[src/rtl/clk_div_pkg.sv]
// clk_div_pkg: shared widths, channel limit and mode encoding for the clock dividers.
package clk_div_pkg;
  localparam int RATIO_W_DEF = 8;
  localparam int N_CH_MAX = 8;
  typedef enum logic {BYPASS = 1'b0, DIVIDE = 1'b1} mode_e;
  function automatic mode_e cfg_mode(input logic en, input logic ratio_ge2);
    return (en && ratio_ge2) ? DIVIDE : BYPASS;
  endfunction
endpackage

[src/rtl/clk_div_ch.sv]
// clk_div_ch: one divider channel; configuration is sampled only at period boundaries.
module clk_div_ch
  import clk_div_pkg::*;
#(
  parameter int RATIO_W = RATIO_W_DEF
) (
  input  logic               clk,
  input  logic               rst_n,
  input  logic               en,
  input  logic [RATIO_W-1:0] ratio,
  output logic               div_clk,
  output logic               cfg_ack
);
  localparam logic [RATIO_W-1:0] ONE = RATIO_W'(1);
  logic               act_en_q, act_en_d;
  logic [RATIO_W-1:0] act_ratio_q, act_ratio_d;
  logic [RATIO_W-1:0] cnt_q, cnt_d;
  logic               div_q, div_d;
  logic               ack_q, ack_d;
  logic               load;
  mode_e              mode_cur, mode_in;
  // Ratios 0/1 collapse into bypass, so ack compares effective modes, not raw fields.
  always_comb begin
    mode_cur    = cfg_mode(act_en_q, act_ratio_q > ONE);
    mode_in     = cfg_mode(en, ratio > ONE);
    load        = (mode_cur == BYPASS) || (cnt_q == act_ratio_q - ONE);
    act_en_d    = load ? en : act_en_q;
    act_ratio_d = load ? ratio : act_ratio_q;
    cnt_d       = load ? '0 : cnt_q + ONE;
    div_d       = load ? (mode_in == DIVIDE) : (cnt_d < (act_ratio_q >> 1));
    ack_d       = load && ((mode_in != mode_cur) ||
                           ((mode_in == DIVIDE) && (ratio != act_ratio_q)));
  end
  always_ff @(posedge clk or negedge rst_n) begin
    if (!rst_n) begin
      act_en_q    <= 1'b0;
      act_ratio_q <= '0;
      cnt_q       <= '0;
      div_q       <= 1'b0;
      ack_q       <= 1'b0;
    end else begin
      act_en_q    <= act_en_d;
      act_ratio_q <= act_ratio_d;
      cnt_q       <= cnt_d;
      div_q       <= div_d;
      ack_q       <= ack_d;
    end
  end
  // Select comes only from flops, so the mux never follows raw input changes.
  assign div_clk = (mode_cur == DIVIDE) ? div_q : clk;
  assign cfg_ack = ack_q;
endmodule

[src/rtl/multi_clk_div.sv]
// multi_clk_div: N_CH independent reference-clock dividers with boundary-aligned reconfiguration.
module multi_clk_div
  import clk_div_pkg::*;
#(
  parameter int N_CH    = 2,
  parameter int RATIO_W = RATIO_W_DEF
) (
  input  logic                    i_clk_ref,
  input  logic                    i_rst_n,
  input  logic [N_CH-1:0]         i_clk_en,
  input  logic [N_CH*RATIO_W-1:0] i_div_ratio,
  output logic [N_CH-1:0]         o_div_clk,
  output logic [N_CH-1:0]         o_cfg_ack
);
  for (genvar c = 0; c < N_CH; c++) begin : g_ch
    clk_div_ch #(.RATIO_W(RATIO_W)) u_ch (
      .clk     (i_clk_ref),
      .rst_n   (i_rst_n),
      .en      (i_clk_en[c]),
      .ratio   (i_div_ratio[c*RATIO_W +: RATIO_W]),
      .div_clk (o_div_clk[c]),
      .cfg_ack (o_cfg_ack[c])
    );
  end
endmodule

[config.mk]
export PLATFORM = ihp-sg13g2
export DESIGN_NAME = multi_clk_div
export DESIGN_NICKNAME = d
export VERILOG_FILES = /design/src/rtl/clk_div_pkg.sv /design/src/rtl/clk_div_ch.sv /design/src/rtl/multi_clk_div.sv
export SDC_FILE = /design/constraint.sdc
export NUM_CORES = 1
export LEC_CHECK = 0
export ABC_AREA = 1
export BUFFER_PORTS_ARGS = -buffer_cell sg13g2_buf_2
export CAP_MARGIN = 20
export CORE_ASPECT_RATIO = 1.2
export CORE_UTILIZATION = 38
export CTS_BUF_LIST = sg13g2_buf_8
export CTS_CLUSTER_DIAMETER = 30
export DETAILED_ROUTE_END_ITERATION = 7
export GPL_TIMING_DRIVEN = 0
export HOLD_SLACK_MARGIN = 0.02
export PLACE_DENSITY_LB_ADDON = 0.05
export SETUP_SLACK_MARGIN = 0.2
export SKIP_LAST_GASP = 1
export SLEW_MARGIN = 10
export SYNTH_ARGS = -nofsm -noshare
export SYNTH_HDL_FRONTEND = slang
export SYNTH_HIERARCHICAL = 1
export SYNTH_SLANG_ARGS = --single-unit
[constraint.sdc]
create_clock -name i_clk_ref -period 2.7 [get_ports i_clk_ref]
set_clock_uncertainty 0.15 [all_clocks]
set_input_delay 0.54 -clock i_clk_ref [delete_from_list [all_inputs] [get_ports i_clk_ref]]
set_output_delay 0.54 -clock i_clk_ref [all_outputs]
set_load 0.01 [all_outputs]
==> out/metrics.yaml, run 1 <==
power:
  p_comb_share_pct: 2.6
  p_clk_share_pct: 42.0
  p_int_w: 0.001075
  ir_drop_v: 0.002945
  leakagePower_nw: 459.5
  swShare_pct: 15.70
  p_switching_w: 0.0002003
  p_seq_share_pct: 55.4
  p_per_area_nw_per_um2: 234.7
synthesis:
  synth.distinct_cells: 21
  netlist_instances: 366
  ys_seq_area_share_pct: 38.49
  ys.warnings.count: 5
  netlist_area_um2: 4837
  avgSynthCellArea_um2: 13.22
  synth.ff_latch_count: 38
  synth_nets: 386
timing:
  drv_fanout: 0
  maxSlewHeadroom_pct: 85.17
  tightest_slew_ps: 372.0
  rsz0062_at_grt: "no"
  setup_violations: 0
  hold_viol_final: 0
  fin_setup_tns_ps: 0
  final_max_slew_viol_count: 0
critical_path:
  worst-path-max-fanout: 2
  path_delay_family: "buffers and inverters"
  crit_path_max_incr_delay_ps: 110
  crit_slowest_cell: "mux2_1"
  cp.arrival_ps: 1680
  crit_chain: "buf_8 -> buf_8 -> mux2_1 -> buf_2"
  cp.required_ps: 2010
  endpoint: "o_div_clk[0]"
  crit_path_start: "i_clk_ref"
  ff2ff_setup_slack_ps: 450
  worst-path-buf-inv: 3
  path_class: "clock port to primary output"
  path_depth: 4
  worstReg2RegStart: "g_ch[0].u_ch/act_ratio_q[0]"
  path_common_cell: "buf_8"
  ff2ff_path_depth: 14
  rr_endpoint: "g_ch[0].u_ch/act_ratio_q[6]"
  start_kind: "clock port"
  end_kind: "primary output"
clocking:
  cts_hold_buf: 0
  cts_resized: 0
  post-cts-setup-buffers: 0
  clk_pin_slew_worst_paths_ps: 30
  cts_tree: "done"
  insertion_delay_ps: 240
place:
  dp_cells: 399
  gp_congestion: 0.4890
  place_hpwl_um: 7595
  io_buffers: 23
grt:
  grt_max_degree: 9
  overflow: 0
  grt_pass1_vias: 2386
  grt_pass1_wl_um: 15300
  track_usage_pct: 6.502
  antenna_found_initial: 0
detailed_routing:
  drtAntennaViolNets: 0
  vias_per_cell: 5.524
  detail_route.iter0.violations: 127
  routed_wl_um: 9515
  avgRoutedWirePerCell_um: 22.98
  dr.pass1.iters: 4
  drcViolationCount: 0
  vias: 2287
floorplanning:
  die_area_um2: 21890
  die_w_um: 138.0
  core_um2: 12430
  ios: 24
  die_h_um: 158.6
  n_tap_cell: 0
  rows: 32
  start_util_pct: 38.93
hold_path:
  hp-class: "register to register"
  whs_path_depth: 2
job:
  maxCapViolCount: 0
status:
  status: "completed"
finish:
  drive_above_1_share_pct: 20.77
  stdcell_count: 414
  antenna_cells: 0
  areaGrowthSynthToFinish_pct: 12.38
  fin_nets: 434
-- per-layer routing --
layer / wire, um / vias to the layer above / share of wire (%) / GRT usage [%]
Metal1: - / 1273 / - / -
Metal2: 5733 / 990 / 60 / 18.67
Metal3: 3575 / 24 / 38 / 8.521
Metal4: 206 / 0 / 2.2 / 0.1263
Metal5: 0 / - / 0 / 0
-- worst register-to-register path, stage delays in order (launching register included) --
cell	delay (ps)
dfrbpq_1	240
nor2_2	160
nand3_1	160
nand2_1	90
nand2_2	50
nand2_2	30
nand2_2	50
nor3_2	90
nand3_1	180
nand2_2	170
buf_8	110
buf_1	170
buf_2	140
buf_1	200
a21oi_1	110
-- worst min-delay path by stage --
| stage | from | end | slack (ps) |
|---|---|---|---|
| after CTS | g_ch[1].u_ch/cnt_q[4] | g_ch[1].u_ch/cnt_q[4] | 220 |
| after global routing | g_ch[0].u_ch/cnt_q[4] | g_ch[0].u_ch/cnt_q[4] | 240 |
| final | g_ch[1].u_ch/cnt_q[4] | g_ch[1].u_ch/cnt_q[4] | 220 |
| after floorplan | g_ch[0].u_ch/cnt_q[4] | g_ch[0].u_ch/cnt_q[4] | 180 |
| after detailed placement | g_ch[0].u_ch/cnt_q[3] | g_ch[0].u_ch/cnt_q[3] | 210 |
| after global placement | g_ch[0].u_ch/cnt_q[4] | g_ch[0].u_ch/cnt_q[4] | 210 |
-- flip-flops by register name, indices dropped and copies added (netlist names) --
register               count
g_ch.u_ch/act_en_q         2
g_ch.u_ch/act_ratio_q     16
g_ch.u_ch/cfg_ack          2
g_ch.u_ch/cnt_q           16
g_ch.u_ch/div_q            2
-- logic make-up after synthesis --
logic type | synth area share (%)
muxes | 0.7502
AOI/OAI and AO/OA | 5.325
buffers and inverters | 7.727
xor gates and xnor gates | 10.20
DFF | 38.49
and+or+nand+nor | 37.51
-- final cells by class --
cell class	count	area (um2)
Clock inverter	2	10.89
Inverter	48	261.3
Buffer	6	112.5
Timing Repair Buffer	31	263.1
Fill cell	806	6989
Sequential cell	38	1862
Multi-Input combinational cell	274	2602
Clock buffer	15	324.8
-- through the flow --
stage / hold WS (ps) / cell area (um2) / utilization (%) / total power (W) / setup WS (ps)
final: 217.1 / 5436 / 43.75 / 0.001276 / 331.0
after global routing: 237.0 / 5436 / 43.75 / 0.001317 / 225.8
after CTS: 217.3 / 5436 / 43.75 / 0.001286 / 314.6
after detailed placement: 206.3 / 5118 / 41.19 / 0.0007467 / 460.5
after global placement: 206.5 / 5046 / 40.61 / 0.0007446 / 484.0
after floorplan: 183.0 / 4837 / - / 0.0007211 / 540.5
-- layout by cell type (no fill, tap or decap), drive strengths merged --
cell type    n
nand2      106
buf         52
inv         50
nor2        50
dfrbpq      38
xnor2       26
nand3       20
o21ai       18
nor3        18
xor2         8
nor2b        8
a21oi        8
nor4         4
nand2b       2
a22oi        2
nand4        2
mux2         2
-- power groups by stage --
stage | clock (W) | sequential, W | combinational [W]
finish | 0.000535 | 0.000707 | 0.0000331
global route | 0.000573 | 0.000707 | 0.0000371
CTS | 0.000545 | 0.000707 | 0.0000341
detailed placement | 0.000000000863 | 0.000713 | 0.0000340
global placement | 0.000000000863 | 0.000713 | 0.0000317
floorplan | 0.000000000542 | 0.000713 | 0.00000786
-- synth_stat cells (all sizes together) --
cell type	n	area, um2
nor2	50	406.4
nand3	20	181.4
xnor2	26	377.4
buf	6	112.5
a22oi	2	21.70
nand2b	2	18.14
mux2	2	36.29
nand4	2	21.77
o21ai	18	163.3
nor2b	8	72.58
inv	48	261.3
nand2	106	863.7
nor4	4	43.55
xor2	8	116.1
nor3	18	206.8
dfrbpq	38	1862
a21oi	8	72.58
Note: power is estimated with default switching activity, not from simulation.
==> inputs of run 2 (changes only) <==
--- a/config.mk
+++ b/config.mk
@@ -15,7 +15,7 @@
 export DETAILED_ROUTE_END_ITERATION = 7
 export GPL_TIMING_DRIVEN = 0
 export HOLD_SLACK_MARGIN = 0.02
-export PLACE_DENSITY_LB_ADDON = 0.05
+export PLACE_DENSITY = 0.54
 export SETUP_SLACK_MARGIN = 0.2
 export SKIP_LAST_GASP = 1
 export SLEW_MARGIN = 10
==> out/metrics.yaml, run 2 (same netlist as run 1, synthesis figures left out) <==
timing:
  setup_violations: 0  # unchanged
  drv_fanout: 0  # unchanged
  fin_setup_tns_ps: 0  # unchanged
  maxSlewHeadroom_pct: 84.45  # -0.72 points
  tightest_slew_ps: 390.0  # +18.06 ps
  rsz0062_at_grt: "no"
  hold_viol_final: 0  # unchanged
  final_max_slew_viol_count: 0  # unchanged
finish:
  stdcell_count: 414  # unchanged
  final_common_cell: "nand2_1"
  drive_above_1_share_pct: 20.77  # unchanged
  antenna_cells: 0  # unchanged
  areaGrowthSynthToFinish_pct: 12.38  # unchanged
  top_regs: "g_ch.u_ch/act_ratio_q (16), g_ch.u_ch/cnt_q (16)"
  layout_common_cells: "80 x nand2_1, 50 x inv_1, 38 x nor2_1, 38 x dfrbpq_1"
  fin_nets: 434  # unchanged
  n_fill_cell: 793  # -1.6%
detailed_routing:
  vias: 2325  # +1.7%
  drtAntennaViolNets: 0  # unchanged
  dr.pass1.iters: 4  # unchanged
  routed_wl_um: 9142  # -3.9%
  avgRoutedWirePerCell_um: 22.08  # -3.9%
  vias_per_cell: 5.616  # +1.7%
  detail_route.iter0.violations: 116  # -8.7%
  drcViolationCount: 0  # unchanged
clocking:
  cts_hold_buf: 0  # unchanged
  insertion_delay_ps: 230  # about the same
  cts_resized: 0  # unchanged
  post-cts-setup-buffers: 0  # unchanged
  cts_tree: "done"
  clk_pin_slew_worst_paths_ps: 30  # about the same
place:
  place_hpwl_um: 7192  # -5.3%
  dp_cells: 399  # unchanged
  io_buffers: 23  # unchanged
  gp_congestion: 0.5009  # +2.4%
power:
  ir_drop_v: 0.001999  # -32%
  leakagePower_nw: 462.2  # +0.60%
  p_per_area_nw_per_um2: 234.1  # -0.24%
floorplanning:
  ios: 24  # unchanged
  die_w_um: 138.0  # unchanged
  rows: 32  # unchanged
  start_util_pct: 38.93  # unchanged
  die_h_um: 158.6  # unchanged
  core_um2: 12430  # unchanged
  n_tap_cell: 0  # unchanged
  die_area_um2: 21890  # unchanged
grt:
  grt_pass1_wl_um: 15070  # -1.5%
  overflow: 0  # unchanged
  track_usage_pct: 6.288  # -0.21 points
  grt_pass1_vias: 2444  # +2.4%
  antenna_found_initial: 0  # unchanged
  grt_max_degree: 9  # unchanged
critical_path:
  end_kind: "primary output"
  worst-path-max-fanout: 2  # unchanged
  cp.arrival_ps: 1670  # about the same
  start_kind: "clock port"
  cp.required_ps: 2010  # about the same
  path_class: "clock port to primary output"
status:
  status: "completed"
hold_path:
  hp-class: "register to register"
job:
  maxCapViolCount: 0  # unchanged
[run 2: cell counts in the layout (fill, tap and decap cells not counted)]
No cell type changed its count.
[run 2: final cells by class]
| type | count | area (um2) | share of cell area [%] |
|---|---|---|---|
| inverters | 48 | 261.3 | 4.806 |
| clock inverters | 2 | 10.89 | 0.2003 |
| repair buffers | 31 | 263.1 | 4.840 |
| clock buffers | 15 | 324.8 | 5.975 |
| flip-flops and latches | 38 | 1862 | 34.25 |
| multi-input cells | 274 | 2602 | 47.86 |
| plain buffers | 6 | 112.5 | 2.069 |
[run 2: through the flow]
stage          hold slack, ps  setup WS [ps]  total power [W]  utilization (%)  cell area, um2
2_1_floorplan           183.0          540.5        0.0007211                -            4837
3_3_place_gp            203.2          484.2        0.0007435            40.61            5046
3_5_place_dp            212.8          484.2        0.0007460            41.19            5118
4_1_cts                 223.4          320.9         0.001287            43.75            5436
5_1_grt                 248.6          292.8         0.001321            43.75            5436
6_report                215.0          339.5         0.001273            43.75            5436
[run 2: path summary, 6_finish.rpt]
kind | start | endpoint | slack [ps] | depth (start not counted)
max reg2reg | g_ch[0].u_ch/act_ratio_q[3] | g_ch[0].u_ch/act_ratio_q[6] | 500 | 13
max in group asynchronous | i_rst_n | g_ch[0].u_ch/cfg_ack | 1550 | 3
min | g_ch[0].u_ch/cnt_q[4] | g_ch[0].u_ch/cnt_q[4] | 220 | 2
max | i_clk_ref | o_div_clk[1] | 340 | 4
min reg2reg | g_ch[0].u_ch/cnt_q[4] | g_ch[0].u_ch/cnt_q[4] | 220 | 2
min in group asynchronous | i_rst_n | g_ch[1].u_ch/cnt_q[3] | 470 | 2
[run 2: worst max-delay path, stage by stage]
cell    delay, ps
buf_8          60
buf_8          70
mux2_1        110
buf_2          90
[run 2: layer usage]
| metal | vias up | routed length (um) | global-route usage, % |
|---|---|---|---|
| Metal1 | 1272 | - | - |
| Metal2 | 1030 | 5338 | 17.45 |
| Metal3 | 20 | 3585 | 8.792 |
| Metal4 | 3 | 201 | 0 |
| Metal5 | - | 16 | 0 |
[run 2: power by group]
group / internal (W) / switching (W) / total, W
logic: 0.0000132 / 0.0000197 / 0.0000329
registers: 0.000707 / 0 / 0.000707
clock network: 0.000354 / 0.000178 / 0.000532
==> inputs of run 3 (changes only) <==
--- a/config.mk
+++ b/config.mk
@@ -6,16 +6,18 @@
 export NUM_CORES = 1
 export LEC_CHECK = 0
 export ABC_AREA = 1
-export BUFFER_PORTS_ARGS = -buffer_cell sg13g2_buf_2
+export BUFFER_PORTS_ARGS = -buffer_cell sg13g2_buf_1
 export CAP_MARGIN = 20
+export CELL_PAD_IN_SITES_DETAIL_PLACEMENT = 0
+export CELL_PAD_IN_SITES_GLOBAL_PLACEMENT = 1
 export CORE_ASPECT_RATIO = 1.2
 export CORE_UTILIZATION = 38
 export CTS_BUF_LIST = sg13g2_buf_8
-export CTS_CLUSTER_DIAMETER = 30
+export CTS_CLUSTER_DIAMETER = 200
 export DETAILED_ROUTE_END_ITERATION = 7
 export GPL_TIMING_DRIVEN = 0
 export HOLD_SLACK_MARGIN = 0.02
-export PLACE_DENSITY = 0.54
+export PLACE_DENSITY = 0.67
 export SETUP_SLACK_MARGIN = 0.2
 export SKIP_LAST_GASP = 1
 export SLEW_MARGIN = 10
==> out/metrics.yaml, run 3 (same netlist as run 1, synthesis figures left out) <==
finish:
  stdcell_count: 414  # unchanged
  fin_area_um2: 5394  # -0.77%
  n_fill_cell: 804  # +1.4%
  final_common_cell: "nand2_1"
  drive_above_1_share_pct: 15.22  # -5.6 points
  fin_nets: 434  # unchanged
  top_regs: "g_ch.u_ch/act_ratio_q (16), g_ch.u_ch/cnt_q (16)"
  antenna_cells: 0  # unchanged
  layout_common_cells: "80 x nand2_1, 50 x inv_1, 38 x nor2_1, 38 x dfrbpq_1, 33 x buf_1"
  areaGrowthSynthToFinish_pct: 11.52
timing:
  tightest_slew_ps: 390.0  # +0.02646 ps
  setup_violations: 0  # unchanged
  holdWs_ps: 220.8  # +5.763 ps
  rsz0062_at_grt: "no"
  hold_viol_final: 0  # unchanged
  drv_fanout: 0  # unchanged
  final_max_slew_viol_count: 0  # unchanged
  maxSlewHeadroom_pct: 84.44  # about the same
  fin_setup_tns_ps: 0  # unchanged
detailed_routing:
  vias_per_cell: 5.592  # -0.43%
  drcViolationCount: 0  # unchanged
  route.metal4.wl_um: 70  # -65%
  drtAntennaViolNets: 0  # unchanged
  avgRoutedWirePerCell_um: 22.38  # +1.3%
  wl_metal3_um: 3531  # -1.5%
  metal2Wirelength_um: 5664  # +6.1%
  vias: 2315  # -0.43%
  routed_wl_um: 9265  # +1.3%
  dr.pass1.iters: 4  # unchanged
  detail_route.iter0.violations: 114  # -1.7%
power:
  leakagePower_nw: 460.2  # -0.44%
  p_comb_share_pct: 2.4  # -0.2 points
  p_seq_share_pct: 55.6  # about the same
  p_per_area_nw_per_um2: 235.6  # +0.65%
  p_switching_w: 0.0001985  # +0.63%
  ir_drop_v: 0.002196  # +9.9%
  p_int_w: 0.001072  # -0.26%
  swShare_pct: 15.61  # +0.12 points
  p_clk_share_pct: 41.9  # about the same
floorplanning:
  ios: 24  # unchanged
  die_h_um: 158.6  # unchanged
  core_um2: 12430  # unchanged
  start_util_pct: 38.93  # unchanged
  n_tap_cell: 0  # unchanged
  die_w_um: 138.0  # unchanged
  rows: 32  # unchanged
  die_area_um2: 21890  # unchanged
grt:
  grt_max_degree: 9  # unchanged
  grt_pass1_wl_um: 15050  # -0.14%
  track_usage_pct: 6.183  # -0.10 points
  antenna_found_initial: 0  # unchanged
  overflow: 0  # unchanged
  grt_pass1_vias: 2333  # -4.5%
job:
  maxCapViolCount: 0  # unchanged
critical_path:
  worst-path-max-fanout: 2  # unchanged
  rr_endpoint: "g_ch[0].u_ch/act_ratio_q[6]"
  cp.arrival_ps: 1670  # about the same
  cp.required_ps: 2010  # about the same
  crit_chain: "buf_8 -> buf_8 -> mux2_1 -> buf_1"
  end_kind: "primary output"
  start_kind: "clock port"
  worstReg2RegStart: "g_ch[0].u_ch/act_ratio_q[1]"
  ff2ff_path_depth: 15  # +2
  crit_slowest_cell: "mux2_1"
  path_depth: 4  # unchanged
  crit_path_start: "i_clk_ref"
  path_class: "clock port to primary output"
  path_delay_family: "buffers and inverters"
  crit_path_max_incr_delay_ps: 100  # about the same
  worst-path-buf-inv: 3  # unchanged
  ff2ff_setup_slack_ps: 450  # -50 ps
  path_common_cell: "buf_8"
  endpoint: "o_div_clk[1]"
hold_path:
  hp-class: "register to register"
clocking:
  post-cts-setup-buffers: 0  # unchanged
  cts_tree: "done"
  insertion_delay_ps: 230  # about the same
  cts_resized: 0  # unchanged
  clk_pin_slew_worst_paths_ps: 30  # about the same
  cts_hold_buf: 0  # unchanged
place:
  dpl-instance-area_um2: 5077  # -0.82%
  dp_cells: 399  # unchanged
  io_buffers: 23  # unchanged
  place_hpwl_um: 7545  # +4.9%
  gp_congestion: 0.4866  # -2.9%
status:
  status: "completed"
-- run 3: cell type report --
class	instances	area (um2)	share of cell area, %
multi-input cells	274	2602	48.23
flip-flops and latches	38	1862	34.51
clock buffers	15	321.1	5.954
inverters	48	261.3	4.844
repair buffers	31	225.0	4.171
plain buffers	6	112.5	2.085
clock inverters	2	10.89	0.2018
-- run 3: power groups by stage --
stage	sequential (W)	combinational [W]	clock, W
2_1_floorplan	0.000713	0.00000786	0.000000000542
3_3_place_gp	0.000714	0.0000285	0.000000000755
3_5_place_dp	0.000713	0.0000308	0.000000000755
4_1_cts	0.000707	0.0000309	0.000543
5_1_grt	0.000707	0.0000339	0.000568
6_report	0.000707	0.0000306	0.000533
-- run 3: worst min path at each step --
| stage | depth (start not counted) | to | slack, ps | from |
|---|---|---|---|---|
| after global routing | 2 | g_ch[1].u_ch/cnt_q[4] | 250 | g_ch[1].u_ch/cnt_q[4] |
| final | 2 | g_ch[0].u_ch/cnt_q[4] | 220 | g_ch[0].u_ch/cnt_q[4] |
| after floorplan | 2 | g_ch[0].u_ch/cnt_q[4] | 180 | g_ch[0].u_ch/cnt_q[4] |
| after detailed placement | 2 | g_ch[1].u_ch/cnt_q[4] | 220 | g_ch[1].u_ch/cnt_q[4] |
| after global placement | 2 | g_ch[0].u_ch/cnt_q[4] | 210 | g_ch[0].u_ch/cnt_q[4] |
| after CTS | 2 | g_ch[1].u_ch/cnt_q[4] | 230 | g_ch[1].u_ch/cnt_q[4] |
-- run 3: metrics by stage --
stage | setup slack, ps | utilization [%] | total power [W]
after floorplan | 540.5 | - | 0.0007211
after global placement | 484.6 | 40.27 | 0.0007423
after detailed placement | 426.6 | 40.86 | 0.0007436
after CTS | 325.7 | 43.41 | 0.001281
after global routing | 242.8 | 43.41 | 0.001308
final | 338.4 | 43.41 | 0.001271
-- run 3: routing by layer --
layer   vias up  part of all wire, %  global-route usage (%)
Metal1     1275                    -                       -
Metal2     1024                   61                   17.64
Metal3       16                   38                   8.283
Metal4        0                 0.76                       0
Metal5        -                    0                       0
-- run 3: worst min-delay path: stages (launching register included) --
cell	delay (ps)
dfrbpq_1	180
nor2_1	90
nor3_2	60
